`src/rtl/spart_pkg.sv`:
```
// Shared SPART definitions: receiver state encoding, oversampling constants
// and bus register addresses, used by both the receive and transmit halves.
package spart_pkg;

    typedef enum logic [2:0] {
        IDLE,
        START,
        DATA,
        STOP,
        BREAK
    } rx_state_e;

    localparam int OVERSAMPLE = 16;
    localparam int MID        = 8;

    localparam logic [1:0] ADDR_DATA   = 2'b00;
    localparam logic [1:0] ADDR_STATUS = 2'b01;

endpackage

```
`src/rtl/spart_rx_if.sv`:
```
// Bus-side signal bundle of the SPART receiver: serial line, baud enable,
// register access controls and the received byte with its status flags.
interface spart_rx_if;

    logic       RxD;
    logic       Enable;
    logic       IORW;
    logic [1:0] IOADDR;
    logic [7:0] rx_data;
    logic       RDA;
    logic       FE;
    logic       OE;

    modport master (
        output RxD, Enable, IORW, IOADDR,
        input  rx_data, RDA, FE, OE
    );

    modport slave (
        input  RxD, Enable, IORW, IOADDR,
        output rx_data, RDA, FE, OE
    );

endinterface

```
`src/rtl/spart_sync.sv`:
```
// Two-flop synchronizer for a single asynchronous input, with a selectable
// reset value so an idle-high line does not look like a start edge.
module spart_sync #(
    parameter logic RESET_VAL = 1'b0
) (
    input  logic clk,
    input  logic rst,
    input  logic d_i,
    output logic q_o
);

    logic meta_q;
    logic sync_q;

    always_ff @(posedge clk or posedge rst) begin
        if (rst) begin
            meta_q <= RESET_VAL;
            sync_q <= RESET_VAL;
        end else begin
            meta_q <= d_i;
            sync_q <= meta_q;
        end
    end

    assign q_o = sync_q;

endmodule

```
`src/rtl/spart_rx.sv`:
```
// SPART receive half: recovers 8N1 frames from RxD using the 16x baud enable
// and holds the last good byte with data-available and sticky error flags.
module spart_rx
    import spart_pkg::*;
(
    input  logic       clk,
    input  logic       rst,
    spart_rx_if.slave  bus
);

    localparam logic [3:0] TICK_MID  = 4'(MID - 1);
    localparam logic [3:0] TICK_LAST = 4'(OVERSAMPLE - 1);

    logic      rxs;
    rx_state_e state_q, state_d;
    logic [3:0] tick_q, tick_d;
    logic [2:0] bitCnt_q, bitCnt_d;
    logic [7:0] shreg_q, shreg_d;
    logic [7:0] rxData_q, rxData_d;
    logic       rda_q, rda_d;
    logic       fe_q, fe_d;
    logic       oe_q, oe_d;
    logic       dataRead, statusRead;
    logic       stopGood, stopBad;

    spart_sync #(.RESET_VAL(1'b1)) rxSync (
        .clk (clk),
        .rst (rst),
        .d_i (bus.RxD),
        .q_o (rxs)
    );

    assign dataRead   = bus.IORW && (bus.IOADDR == ADDR_DATA);
    assign statusRead = bus.IORW && (bus.IOADDR == ADDR_STATUS);

    always_ff @(posedge clk or posedge rst) begin
        if (rst) begin
            state_q  <= IDLE;
            tick_q   <= 4'd0;
            bitCnt_q <= 3'd0;
            shreg_q  <= 8'h00;
            rxData_q <= 8'h00;
            rda_q    <= 1'b0;
            fe_q     <= 1'b0;
            oe_q     <= 1'b0;
        end else begin
            state_q  <= state_d;
            tick_q   <= tick_d;
            bitCnt_q <= bitCnt_d;
            shreg_q  <= shreg_d;
            rxData_q <= rxData_d;
            rda_q    <= rda_d;
            fe_q     <= fe_d;
            oe_q     <= oe_d;
        end
    end

    // Frame sequencing; the 4-bit tick counter wraps from 15 to 0 on its own.
    always_comb begin
        state_d  = state_q;
        tick_d   = tick_q;
        bitCnt_d = bitCnt_q;
        shreg_d  = shreg_q;
        stopGood = 1'b0;
        stopBad  = 1'b0;
        if (bus.Enable) begin
            case (state_q)
                IDLE: begin
                    if (!rxs) begin
                        state_d = START;
                        tick_d  = 4'd0;
                    end
                end
                START: begin
                    if (tick_q == TICK_MID) begin
                        tick_d = 4'd0;
                        if (!rxs) begin
                            state_d  = DATA;
                            bitCnt_d = 3'd0;
                        end else begin
                            state_d = IDLE;
                        end
                    end else begin
                        tick_d = tick_q + 4'd1;
                    end
                end
                DATA: begin
                    tick_d = tick_q + 4'd1;
                    if (tick_q == TICK_LAST) begin
                        shreg_d  = {rxs, shreg_q[7:1]};
                        bitCnt_d = bitCnt_q + 3'd1;
                        if (bitCnt_q == 3'd7) begin
                            state_d = STOP;
                        end
                    end
                end
                STOP: begin
                    tick_d = tick_q + 4'd1;
                    if (tick_q == TICK_LAST) begin
                        if (rxs) begin
                            stopGood = 1'b1;
                            state_d  = IDLE;
                        end else begin
                            stopBad = 1'b1;
                            state_d = BREAK;
                        end
                    end
                end
                BREAK: begin
                    if (rxs) begin
                        state_d = IDLE;
                    end
                end
                default: state_d = IDLE;
            endcase
        end
    end

    // Reads clear first so that a completing frame or error in the same cycle wins.
    always_comb begin
        rxData_d = rxData_q;
        rda_d    = rda_q;
        fe_d     = fe_q;
        oe_d     = oe_q;
        if (dataRead) begin
            rda_d = 1'b0;
        end
        if (statusRead) begin
            fe_d = 1'b0;
            oe_d = 1'b0;
        end
        if (stopGood) begin
            rxData_d = shreg_q;
            rda_d    = 1'b1;
            if (rda_q && !dataRead) begin
                oe_d = 1'b1;
            end
        end
        if (stopBad) begin
            fe_d = 1'b1;
        end
    end

    assign bus.rx_data = rxData_q;
    assign bus.RDA     = rda_q;
    assign bus.FE      = fe_q;
    assign bus.OE      = oe_q;

endmodule

```
`src/flat_wrapper.sv`:
```
// flat-port wrapper written by rule: the top's interface ports become plain ports
module spart_rx_flat import spart_pkg::*;
  (clk, rst, bus_RxD, bus_Enable, bus_IORW, bus_IOADDR, bus_rx_data, bus_RDA, bus_FE, bus_OE);
  spart_rx_if bus_i ();
  input  logic clk;
  input  logic rst;
  input wire logic [$bits(bus_i.RxD)-1:0] bus_RxD;
  input wire logic [$bits(bus_i.Enable)-1:0] bus_Enable;
  input wire logic [$bits(bus_i.IORW)-1:0] bus_IORW;
  input wire logic [$bits(bus_i.IOADDR)-1:0] bus_IOADDR;
  output wire logic [$bits(bus_i.rx_data)-1:0] bus_rx_data;
  output wire logic [$bits(bus_i.RDA)-1:0] bus_RDA;
  output wire logic [$bits(bus_i.FE)-1:0] bus_FE;
  output wire logic [$bits(bus_i.OE)-1:0] bus_OE;
  assign bus_i.RxD = bus_RxD;
  assign bus_i.Enable = bus_Enable;
  assign bus_i.IORW = bus_IORW;
  assign bus_i.IOADDR = bus_IOADDR;
  assign bus_rx_data = bus_i.rx_data;
  assign bus_RDA = bus_i.RDA;
  assign bus_FE = bus_i.FE;
  assign bus_OE = bus_i.OE;
  spart_rx u_core (.clk(clk), .rst(rst), .bus(bus_i));
endmodule
```
`config.mk`:
```
export PLATFORM = ihp-sg13g2
export DESIGN_NAME = spart_rx_flat
export DESIGN_NICKNAME = d
export VERILOG_FILES = /design/src/rtl/spart_pkg.sv /design/src/rtl/spart_rx_if.sv /design/src/rtl/spart_sync.sv /design/src/rtl/spart_rx.sv /design/src/flat_wrapper.sv
export SDC_FILE = /design/constraint.sdc
export NUM_CORES = 1
export LEC_CHECK = 0
export BUFFER_PORTS_ARGS = -buffer_cell sg13g2_buf_4
export CAP_MARGIN = 20
export CORE_MARGIN = 17
export CORE_UTILIZATION = 55
export CTS_CLUSTER_DIAMETER = 120
export DETAILED_ROUTE_END_ITERATION = 12
export GPL_ROUTABILITY_DRIVEN = 0
export PLACE_DENSITY = 0.89
export SYNTH_ARGS = -nofsm -noshare
export SYNTH_HDL_FRONTEND = slang
export SYNTH_SLANG_ARGS = --single-unit
```
`constraint.sdc`:
```
create_clock -name clk -period 1.35 [get_ports clk]
set_input_delay 0.0675 -clock clk [delete_from_list [all_inputs] [get_ports clk]]
set_output_delay 0.0675 -clock clk [all_outputs]
set_load 0.02 [all_outputs]
```
# == Word-level counts from Yosys, hierarchy flattened ==
# Index checks and enable logic that the tools add are counted.
# totals
elab_cells,73
output_inout_bits,11
inputBits,7
register_bits,31
# classes
eq_ne,15
mux,31
reduce_logical,15
addsub,2
# ops
operator,n
$mux 3,10
$mux 1,15
$pmux 3 s5,1
$pmux 4 s3,1
$mux 4,2
$ne 2x1->1 const B,4
$reduce_and 7->1,1
$eq 3x2->1 const B,2
$eq 3x3->1 const B,2
$ne 2x2->1 const B,3
$pmux 3 s2,1
$reduce_and 3->1,2
$reduce_bool 2->1,3
$reduce_and 5->1,1
$add 4x1->4 const B,1
$eq 4x3->1 const B,1
$eq 4x4->1 const B,1
$add 3x1->3 const B,1
$eq 3x1->1 const B,1
$logic_and 1x1->1,3
$logic_not 3->1,1
$reduce_bool 3->1,1
$eq 2x1->1 const B,1
$logic_not 2->1,1
3 further kinds,3

# == Depth between registers and ports, before layout ==
# Gate-level depths: netlist of run 1.
# depth
depth_word,6
depth_mapped,6
depth_no_buf,4

# == Modules after synthesis ==
# Synthesis of run 1 repeated with hierarchy kept, for this count alone.
# unflattened
cells_unflattened,142
hier_area_um2,2679.8
# by_module_without_submodules
mod,area_per_inst_um2,seq_area_each_um2,instances,cells_each
spart_rx,2560.0,1420.7,1,137
spart_sync,119.8,98.0,1,5

# == Worst setup path before layout of run 1 ==
# No wires, ideal clock.
# synth_path
kind,register to register
start,register u_core.tick_q[0]
end,"register u_core.rxData_q[0], in the netlist u_core.bus.rx_data[0]"
t_arrival_ns,0.917
t_required_ns,1.227
stages_incl_launch_ff,5
slack_ns,0.310
setup_time_ns,0.123
n_path_buf,1
period_less_slack_ns,1.040
cell_sequence,dfrbpq_1 nand3_1 nor4_2 buf_8 mux2_2
# synth_between
elab_chain_cells,4
# synth_rtl
element,line_no,text
from (decl),spart_rx.sv:16,"logic [3:0] tick_q, tick_d;"
from (signal assigned),spart_rx.sv:48,tick_q <= tick_d;
$eq 4x4->1,spart_rx.sv:99,if (tick_q == TICK_LAST) begin
$mux 1,spart_rx.sv:99,
$mux 1,spart_rx.sv:67,case (state_q)
$mux 1,spart_rx.sv:66,if (bus.Enable) begin
to (signal assigned),spart_rx.sv:51,rxData_q <= rxData_d;
to (decl),spart_rx.sv:19,"logic [7:0] rxData_q, rxData_d;"
# No other way between the ends.
# A chain may end at the register's enable or synchronous reset.

# == Worst setup path after layout of run 1 ==
# layout_path
start,register u_core.tick_q[3]
end,"register u_core.rxData_q[3], in the netlist u_core.bus.rx_data[3]"
# The elaborated chain is that of the path after synthesis.

==> reports/qor.yml, run 1 <==
path_clk_slew_ns: 0.06
final_area_sq_mm: 0.00304
nets: 180
maxCapViolations: 0
critical_path_class: "reg -> reg"
cts.path.max_buffers: 2
dr.pass1.iters: 4
nFillCells: 185
yosys_register_bits: 31
worst_setup_path_start_kind: "flip-flop"
layout-area-overhead-vs-synth_pct: 14.1
leakage_nw: 110
timing.final.max_slew_violations: 0
drv_fanout: 0
numCtsBuffers: 9
metal3WireLength_um: 1650
grt_pass1_wl_um: 7030
clkSinkCount: 31
die_h_um: 104
seqCellArea_sq_mm: 0.00152
hold_viol_final: 0
skew_ns: 0.00996
htreeDepth: 3
yosysWarningCount: 1
synth_ff_type: "dfrbpq_1"
cellPowerDensity_mw_per_mm2: 741
netlist_instances: 134
drt_wl_total_um: 4260
synth_cell_types: 25
vias: 1116
synth.most_common_cell: "dfrbpq_1"
rsz0062_at_grt: "no"
root_buffer: "buf_2"
status: "finished, final reports clean"
hpwl_um: 3390
via_per_inst: 6.49
synth_top_area_share_pct: 57.0
yosys-top-cells-count: "dfrbpq_1 (31), inv_1 (11), nand2_1 (9), o21ai_1 (9)"
syn_avg_cell_area_sq_um: 19.9
dieArea_sq_mm: 0.0107
port_buffers: 17
tns_ns: 0
coreArea_sq_mm: 0.00444
grtUsageTotal_pct: 6.11
worstPathArrival_ns: 1.30
crit_path_end_kind: "flip-flop"
cp.required_ns: 1.46
use_metal2_pct: 17.8
metal4_length_um: 161
routedWlPerCell_um: 24.8
holdCritPathClass: "in -> reg"
antenna_found_initial: 0
setup_viol: 0
start_util_pct: 60.0
drc: 0
fin_cells: 172
place_inst: 161
drtIter0Drc: 104
fmax_mhz: 839
multi_input_area_sq_mm: 0.00101
num_antenna_cells: 0
postCtsSetupBuffers: 0
dpl_cell_area_sq_mm: 0.00294
wl_metal2_um: 2450
ys_top_cells_by_area: "dfrbpq_1 (57%), mux2_2 (6.0%), mux2_1 (4.8%)"
place_ws_ns: 0.194
fin_hold_ws_ns: 0.0636
fin_ws_ns: 0.158
yosysTopAreaCell: "dfrbpq_1"
slew_headroom_pct: 88.4
cts_tree: "done"
syn_area_sq_mm: 0.00267
crit_path_max_fanout: 6
use_metal3_pct: 7.88
num_rows: 17
ant_nets: 0
grt_max_degree: 9
clk_latency_ns: 0.23
n_tap_cell: 0
syn-num-nets: 141
metal4_usage_pct: 0.136
grt_pass1_vias: 1093
pin_count: 18
gr-max-usage-layer: "Metal2"
post-route-period-util_pct: 88.3
ys_seq_area_share_pct: 57.0
layout-drive-gt1-share_pct: 20.9
fin_crit_ns: 1.19
die_w_um: 104
grt_overflow_total: 0
peakVddDrop_mv: 4.75
worstMarginPinSlew_ns: 0.292
## worst paths after layout
kind / from / to / slack [ns] / depth (start not counted)
worst max-delay path: u_core.tick_q[3] / u_core.bus.rx_data[3] / 0.16 / 4
worst min-delay path: bus_Enable / u_core.state_q[2] / 0.06 / 3
worst max register to register: u_core.tick_q[3] / u_core.bus.rx_data[3] / 0.16 / 4
worst min register to register: u_core.rxSync.meta_q / u_core.rxSync.q_o / 0.21 / 0
max in group asynchronous: rst / u_core.bus.rx_data[0] / 0.80 / 4
min in group asynchronous: rst / u_core.tick_q[1] / 0.13 / 2
## report_power, final
part           switching, mW  internal [mW]  total, mW
logic                  0.238          0.177      0.415
clock network          0.200          0.133      0.333
registers             0.0936           1.41       1.51
total                  0.532           1.72       2.25
## critical path, stage by stage, from the launching register on
cell      delay, ns
dfrbpq_1       0.25
nand3_1        0.23
nor4_2         0.18
buf_1          0.19
mux2_2         0.21
## cells in the final DEF (no fill, tap or decap)
| cell type | n |
|---|---|
| dfrbpq_1 | 31 |
| buf_4 | 17 |
| buf_1 | 14 |
| inv_1 | 12 |
| o21ai_1 | 9 |
| nand2_1 | 9 |
| buf_2 | 9 |
| mux2_2 | 8 |
| nor2_1 | 8 |
| mux2_1 | 7 |
| nand3_1 | 6 |
| a21oi_1 | 6 |
| nand2b_1 | 5 |
| a21o_1 | 4 |
| nor3_1 | 4 |
| nand4_1 | 3 |
| nand3b_1 | 3 |
| a22oi_1 | 3 |
| nor2b_1 | 2 |
| nor4_2 | 2 |
| xnor2_1 | 2 |
| and2_1 | 2 |
| and3_1 | 2 |
| nor4_1 | 1 |
| a221oi_1 | 1 |
| and4_1 | 1 |
| dlygate4sd3_1 | 1 |
## per-stage QoR
step,power (mW),utilization (%)
3_5_place_dp,1.93,66.1
6_report,2.25,68.5
2_1_floorplan,1.82,-
5_1_grt,2.36,68.5
4_1_cts,2.26,68.5
3_3_place_gp,1.88,66.1
## area by class of cell
| cell class | count | area share [%] |
|---|---|---|
| sequential | 31 | 49.9 |
| clock buffer | 9 | 2.68 |
| multi-input combinational | 88 | 33.2 |
| clock inverter | 1 | 0.179 |
| timing repair buffer | 32 | 12.0 |
| inverter | 11 | 1.97 |
## routing by layer
layer	up-vias	part of all wire (%)
Metal3	49	39
Metal4	0	3.8
Metal1	571	-
Metal5	-	0
Metal2	496	58
## flip-flops by register name, indices dropped and copies added (netlist names)
name / cells
u_core.bus.rx_data: 8
u_core.tick_q: 4
u_core.state_q: 3
u_core.bitCnt_q: 3
u_core.bus.FE: 1
u_core.bus.RDA: 1
u_core.shreg_q: 8
u_core.bus.OE: 1
u_core.rxSync.meta_q: 1
u_core.rxSync.q_o: 1
## cell families after synthesis
family                 synth area share [%]
buffers and inverters                  5.11
AND/OR/NAND/NOR                        17.3
AO/OA/AOI/OAI                          8.78
XOR/XNOR                               1.09
multiplexers                           10.8
flip-flops                             57.0
## what timing repair did
item,in CTS,in global routing
hold buffers,1,0
gates resized for setup,0,0
hold endpoints to repair,1,0
No activity file was read; power rests on OpenSTA's default activity.
==> inputs of run 2 (changes only) <==
Settings changed: ABC_AREA from default to 1.
==> reports/qor.yml, run 2 <==
status: "finished, final reports clean"
grt_pass1_wl_um: 7410
drv_fanout: 0
via_per_inst: 6.05
worst_setup_path_start_kind: "flip-flop"
ff2ff_path_depth: 7
grt_max_degree: 9
post-route-period-util_pct: 86.1
yosysWarningCount: 1
layout-area-overhead-vs-synth_pct: 13.1
fin_crit_ns: 1.16
final_common_cell: "nand2_1"
root_buffer: "buf_2"
cp_common_cell: "nand2_2"
die_h_um: 103
fin_hold_ws_ns: 0.104
cellPowerDensity_mw_per_mm2: 727
metal3WireLength_um: 1800
p_seq_share_pct: 67.9
worstPathArrival_ns: 1.26
place_inst: 188
pin_count: 18
die_w_um: 103
metal4_length_um: 291
yosys-top-cells-count: "nand2_1 (44), dfrbpq_1 (31), inv_1 (25)"
routed.top_layer: "Metal4"
grt_overflow_total: 0
yosysTopAreaCell: "dfrbpq_1"
ys_top_cells_by_area: "dfrbpq_1 (58%), nand2_1 (12%), o21ai_1 (7.3%)"
postCtsSetupBuffers: 0
syn-num-nets: 172
nFillCells: 228
worstMarginPinSlew_ns: 0.247
routedWlPerCell_um: 21.7
wl_metal2_um: 2230
final_cell_mix: "nand2_1 (44), dfrbpq_1 (31), inv_1 (26)"
tns_ns: 0
drc: 0
syn_area_sq_mm: 0.00261
hpwl_um: 3490
syn_avg_cell_area_sq_um: 15.8
timing.final.max_slew_violations: 0
vias: 1204
htreeDepth: 3
cts.path.max_buffers: 2
nets: 207
synth_top_area_share_pct: 58.2
fmax_mhz: 860
hold_viol_final: 0
crit_path_max_fanout: 8
clockPowerShare_pct: 15.2
dpl_cell_area_sq_mm: 0.00285
synth_ff_type: "dfrbpq_1"
dr.pass1.iters: 4
numCtsBuffers: 9
switching_share_pct: 23.0
holdCritPathClass: "in -> reg"
num_antenna_cells: 0
grtUsageTotal_pct: 6.48
clkSinkCount: 31
crit_path_end_kind: "flip-flop"
num_rows: 17
yosys_register_bits: 31
clk_latency_ns: 0.23
combPwrFrac_pct: 16.9
coreArea_sq_mm: 0.00438
final_core_util_pct: 67.4
cp.required_ns: 1.44
leakage_nw: 104
cts_tree: "done"
slowest_stage: "dfrbpq_1"
path_cells: "nand2_2, nor2b_2, nand2_2, nor2_2, nand3_1, buf_1, o21ai_1"
ys_seq_area_share_pct: 58.2
rsz0062_at_grt: "no"
synth.most_common_cell: "nand2_1"
synth_cell_types: 17
dieArea_sq_mm: 0.0106
intPower_mw: 1.65
grt_pass1_vias: 1214
critical_path_class: "reg -> reg"
power.switching_uw: 494
netlist_instances: 165
maxCapViolations: 0
port_buffers: 17
slew_headroom_pct: 90.2
antenna_found_initial: 0
fin_cells: 199
peakVddDrop_mv: 5.62
layout-drive-gt1-share_pct: 15.6
drt_wl_total_um: 4320
hold_depth: 4
final_area_sq_mm: 0.00295
n_tap_cell: 0
ant_nets: 0
setup_viol: 0
skew_ns: 0.00969
cpPeakStageDelay_ns: 0.21
path_clk_slew_ns: 0.05
drtIter0Drc: 176
start_util_pct: 59.6
-- run 2: path summary, 6_finish.rpt --
check                                     start               endpoint  slack, ns
max in group asynchronous                   rst         u_core.bus.RDA       0.93
min reg2reg                u_core.rxSync.meta_q      u_core.rxSync.q_o       0.21
min in group asynchronous                   rst      u_core.rxSync.q_o       0.11
max reg2reg                    u_core.tick_q[0]  u_core.bus.rx_data[3]       0.19
max                            u_core.tick_q[0]  u_core.bus.rx_data[3]       0.19
min                                    bus_IORW          u_core.bus.FE       0.10
-- run 2: area by class of cell --
type / instances / area (sq um) / share of cell area [%]
Clock buffer: 9 / 81.6 / 2.77
Clock inverter: 1 / 5.44 / 0.184
Sequential cell: 31 / 1520 / 51.4
Timing Repair Buffer: 27 / 328 / 11.1
Multi-Input combinational cell: 106 / 882 / 29.9
Inverter: 25 / 136 / 4.61
-- run 2: what timing repair did --
action,4_1_cts,5_1_grt
resized for setup,0,0
hold buffers,1,0
hold endpoints to repair,1,0
-- run 2: power by group through the flow --
stage	logic [mW]	clock network, mW	registers (mW)
2_1_floorplan	0.265	0	1.45
3_3_place_gp	0.320	0	1.46
3_5_place_dp	0.351	0	1.47
4_1_cts	0.357	0.334	1.46
5_1_grt	0.413	0.378	1.46
6_report	0.363	0.327	1.46
-- run 2: logic make-up after synthesis --
family	Yosys count	synth area share (%)
XOR/XNOR	1	0.556
AO/OA/AOI/OAI	29	10.1
AND/OR/NAND/NOR	76	23.1
buffers and inverters	28	8.06
flip-flops	31	58.2
-- run 2: metrics by stage --
| stage | power [mW] | setup WS, ns |
|---|---|---|
| 4_1_cts | 2.15 | 0.197 |
| 3_5_place_dp | 1.83 | 0.223 |
| 5_1_grt | 2.26 | 0.0522 |
| 6_report | 2.15 | 0.187 |
| 2_1_floorplan | 1.72 | 0.392 |
| 3_3_place_gp | 1.78 | 0.323 |
-- run 2: critical path, delay by kind of cell, from the launching register on --
kind	cells	cell delay (ns)
compound gates	1	0.12
simple gates	5	0.54
flops	1	0.21
buf+inv	1	0.17
-- run 2: per-layer routing --
layer | vias to the layer above | global-route usage [%]
Metal5 | - | 0
Metal4 | 0 | 0.505
Metal3 | 49 | 9.45
Metal2 | 540 | 17.0
Metal1 | 615 | -
==> inputs of run 3 (changes only) <==
Settings changed: CORE_MARGIN 17 to default, CORE_UTILIZATION 55 to 52, PLACE_DENSITY 0.89 to 0.86.
==> reports/qor.yml, run 3 (synthesized netlist as in run 2, its figures left out) <==
crit_path_max_fanout: 8
cp.required_ns: 1.43
vias: 1187
antenna_found_initial: 0
grt_overflow_total: 0
skew_ns: 0.00351
fin_crit_ns: 1.13
htreeDepth: 3
cts.path.max_buffers: 2
hpwl_um: 3120
post-route-period-util_pct: 83.8
worstMarginPinSlew_ns: 0.242
cp_common_cell: "nand2_2"
num_rows: 18
num_antenna_cells: 0
die_w_um: 106
slew_headroom_pct: 90.4
path_cells: "nand2_2, nor2b_2, nand2_2, nor2_2, nand2_2, buf_1, o21ai_1"
dieArea_sq_mm: 0.0112
metal4_length_um: 167
maxCapViolations: 0
drt_wl_total_um: 4050
cpLargestDelayFamily: "simple AND/OR/NAND/NOR gates"
rsz0062_at_grt: "no"
cpPeakStageDelay_ns: 0.19
layout-area-overhead-vs-synth_pct: 15.3
leakage_nw: 127
numCtsBuffers: 9
critical_path_class: "reg -> reg"
clkSinkCount: 31
root_buffer: "buf_4"
cts_tree: "done"
nets: 208
tns_ns: 0
critical_path_buf_inv_count: 1
place_ws_ns: 0.235
status: "finished, final reports clean"
n_tap_cell: 0
grt_max_degree: 9
cts_resized: 0
final_common_cell: "nand2_1"
cellPowerDensity_mw_per_mm2: 749
final_cell_mix: "nand2_1 (44), dfrbpq_1 (31), inv_1 (26), buf_4 (26), o21ai_1 (21)"
peakVddDrop_mv: 7.63
wl_metal2_um: 2240
fin_hold_ws_ns: 0.104
layout-drive-gt1-share_pct: 16.0
hold_viol_final: 0
holdCritPathClass: "in -> reg"
path_clk_slew_ns: 0.04
final_core_util_pct: 62.7
pin_count: 18
setup_viol: 0
clk_latency_ns: 0.22
routedWlPerCell_um: 20.3
dr.pass1.iters: 4
coreArea_sq_mm: 0.00480
worst_setup_path_start_kind: "flip-flop"
fmax_mhz: 884
slowest_stage: "dfrbpq_1"
grtUsageTotal_pct: 5.74
grt_pass1_wl_um: 6850
metal3WireLength_um: 1640
place_inst: 189
ant_nets: 0
crit_path_end_kind: "flip-flop"
fin_cells: 200
start_util_pct: 54.4
grt_pass1_vias: 1199
timing.final.max_slew_violations: 0
drtIter0Drc: 66
port_buffers: 17
fin_ws_ns: 0.219
drv_fanout: 0
worstPathArrival_ns: 1.21
via_per_inst: 5.94
die_h_um: 106
drc: 0
## run 3: cell types whose count changed in the layout (fill, tap and decap cells not counted)
cell and change:
buf_4 +9, buf_2 -8
## run 3: where the power goes
group,switching (mW),internal [mW]
Clock,0.202,0.245
Combinational,0.219,0.133
Sequential,0.0580,1.40
Total,0.479,1.77
## run 3: cell type report
type / instances / area, sq um
clock buffers: 9 / 131
clock inverters: 1 / 5.44
fillers: 255 / 1790
inverters: 25 / 136
multi-input cells: 106 / 882
flip-flops and latches: 31 / 1520
repair buffers: 28 / 337
## run 3: worst min-delay path, delay by kind of cell
kind                   cells  cell delay, ns
AO/OA/AOI/OAI              1            0.08
buffers and inverters      1            0.07
AND/OR/NAND/NOR            1            0.04
## run 3: repair_timing
item                                   CTS  global route
endpoints found under the hold margin    1             0
hold buffers                             1             0
setup buffers                            0             0
## run 3: path summary, 6_finish.rpt
| path | startpoint | endpoint | slack [ns] | cells past startpoint |
|---|---|---|---|---|
| max in group asynchronous | rst | u_core.shreg_q[2] | 0.76 | 4 |
| worst min-delay path | bus_IOADDR[0] | u_core.bus.RDA | 0.10 | 3 |
| min in group asynchronous | rst | u_core.bitCnt_q[0] | 0.19 | 2 |
| worst min register to register | u_core.rxSync.meta_q | u_core.rxSync.q_o | 0.20 | 0 |
| worst max register to register | u_core.tick_q[1] | u_core.shreg_q[2] | 0.22 | 7 |
| worst max-delay path | u_core.tick_q[1] | u_core.shreg_q[2] | 0.22 | 7 |
## run 3: through the flow
step	power, mW	cell area (sq um)
after floorplan	1.72	2610
after detailed placement	1.81	2860
after global placement	1.78	2860
after CTS	2.26	3010
final	2.25	3010
after global routing	2.36	3010
## run 3: layer usage
| metal | track usage (%) | part of all wire, % | vias to the layer above |
|---|---|---|---|
| Metal3 | 7.81 | 40 | 40 |
| Metal2 | 16.2 | 55 | 531 |
| Metal4 | 0 | 4.1 | 0 |
| Metal5 | 0 | 0 | - |
| Metal1 | - | - | 616 |
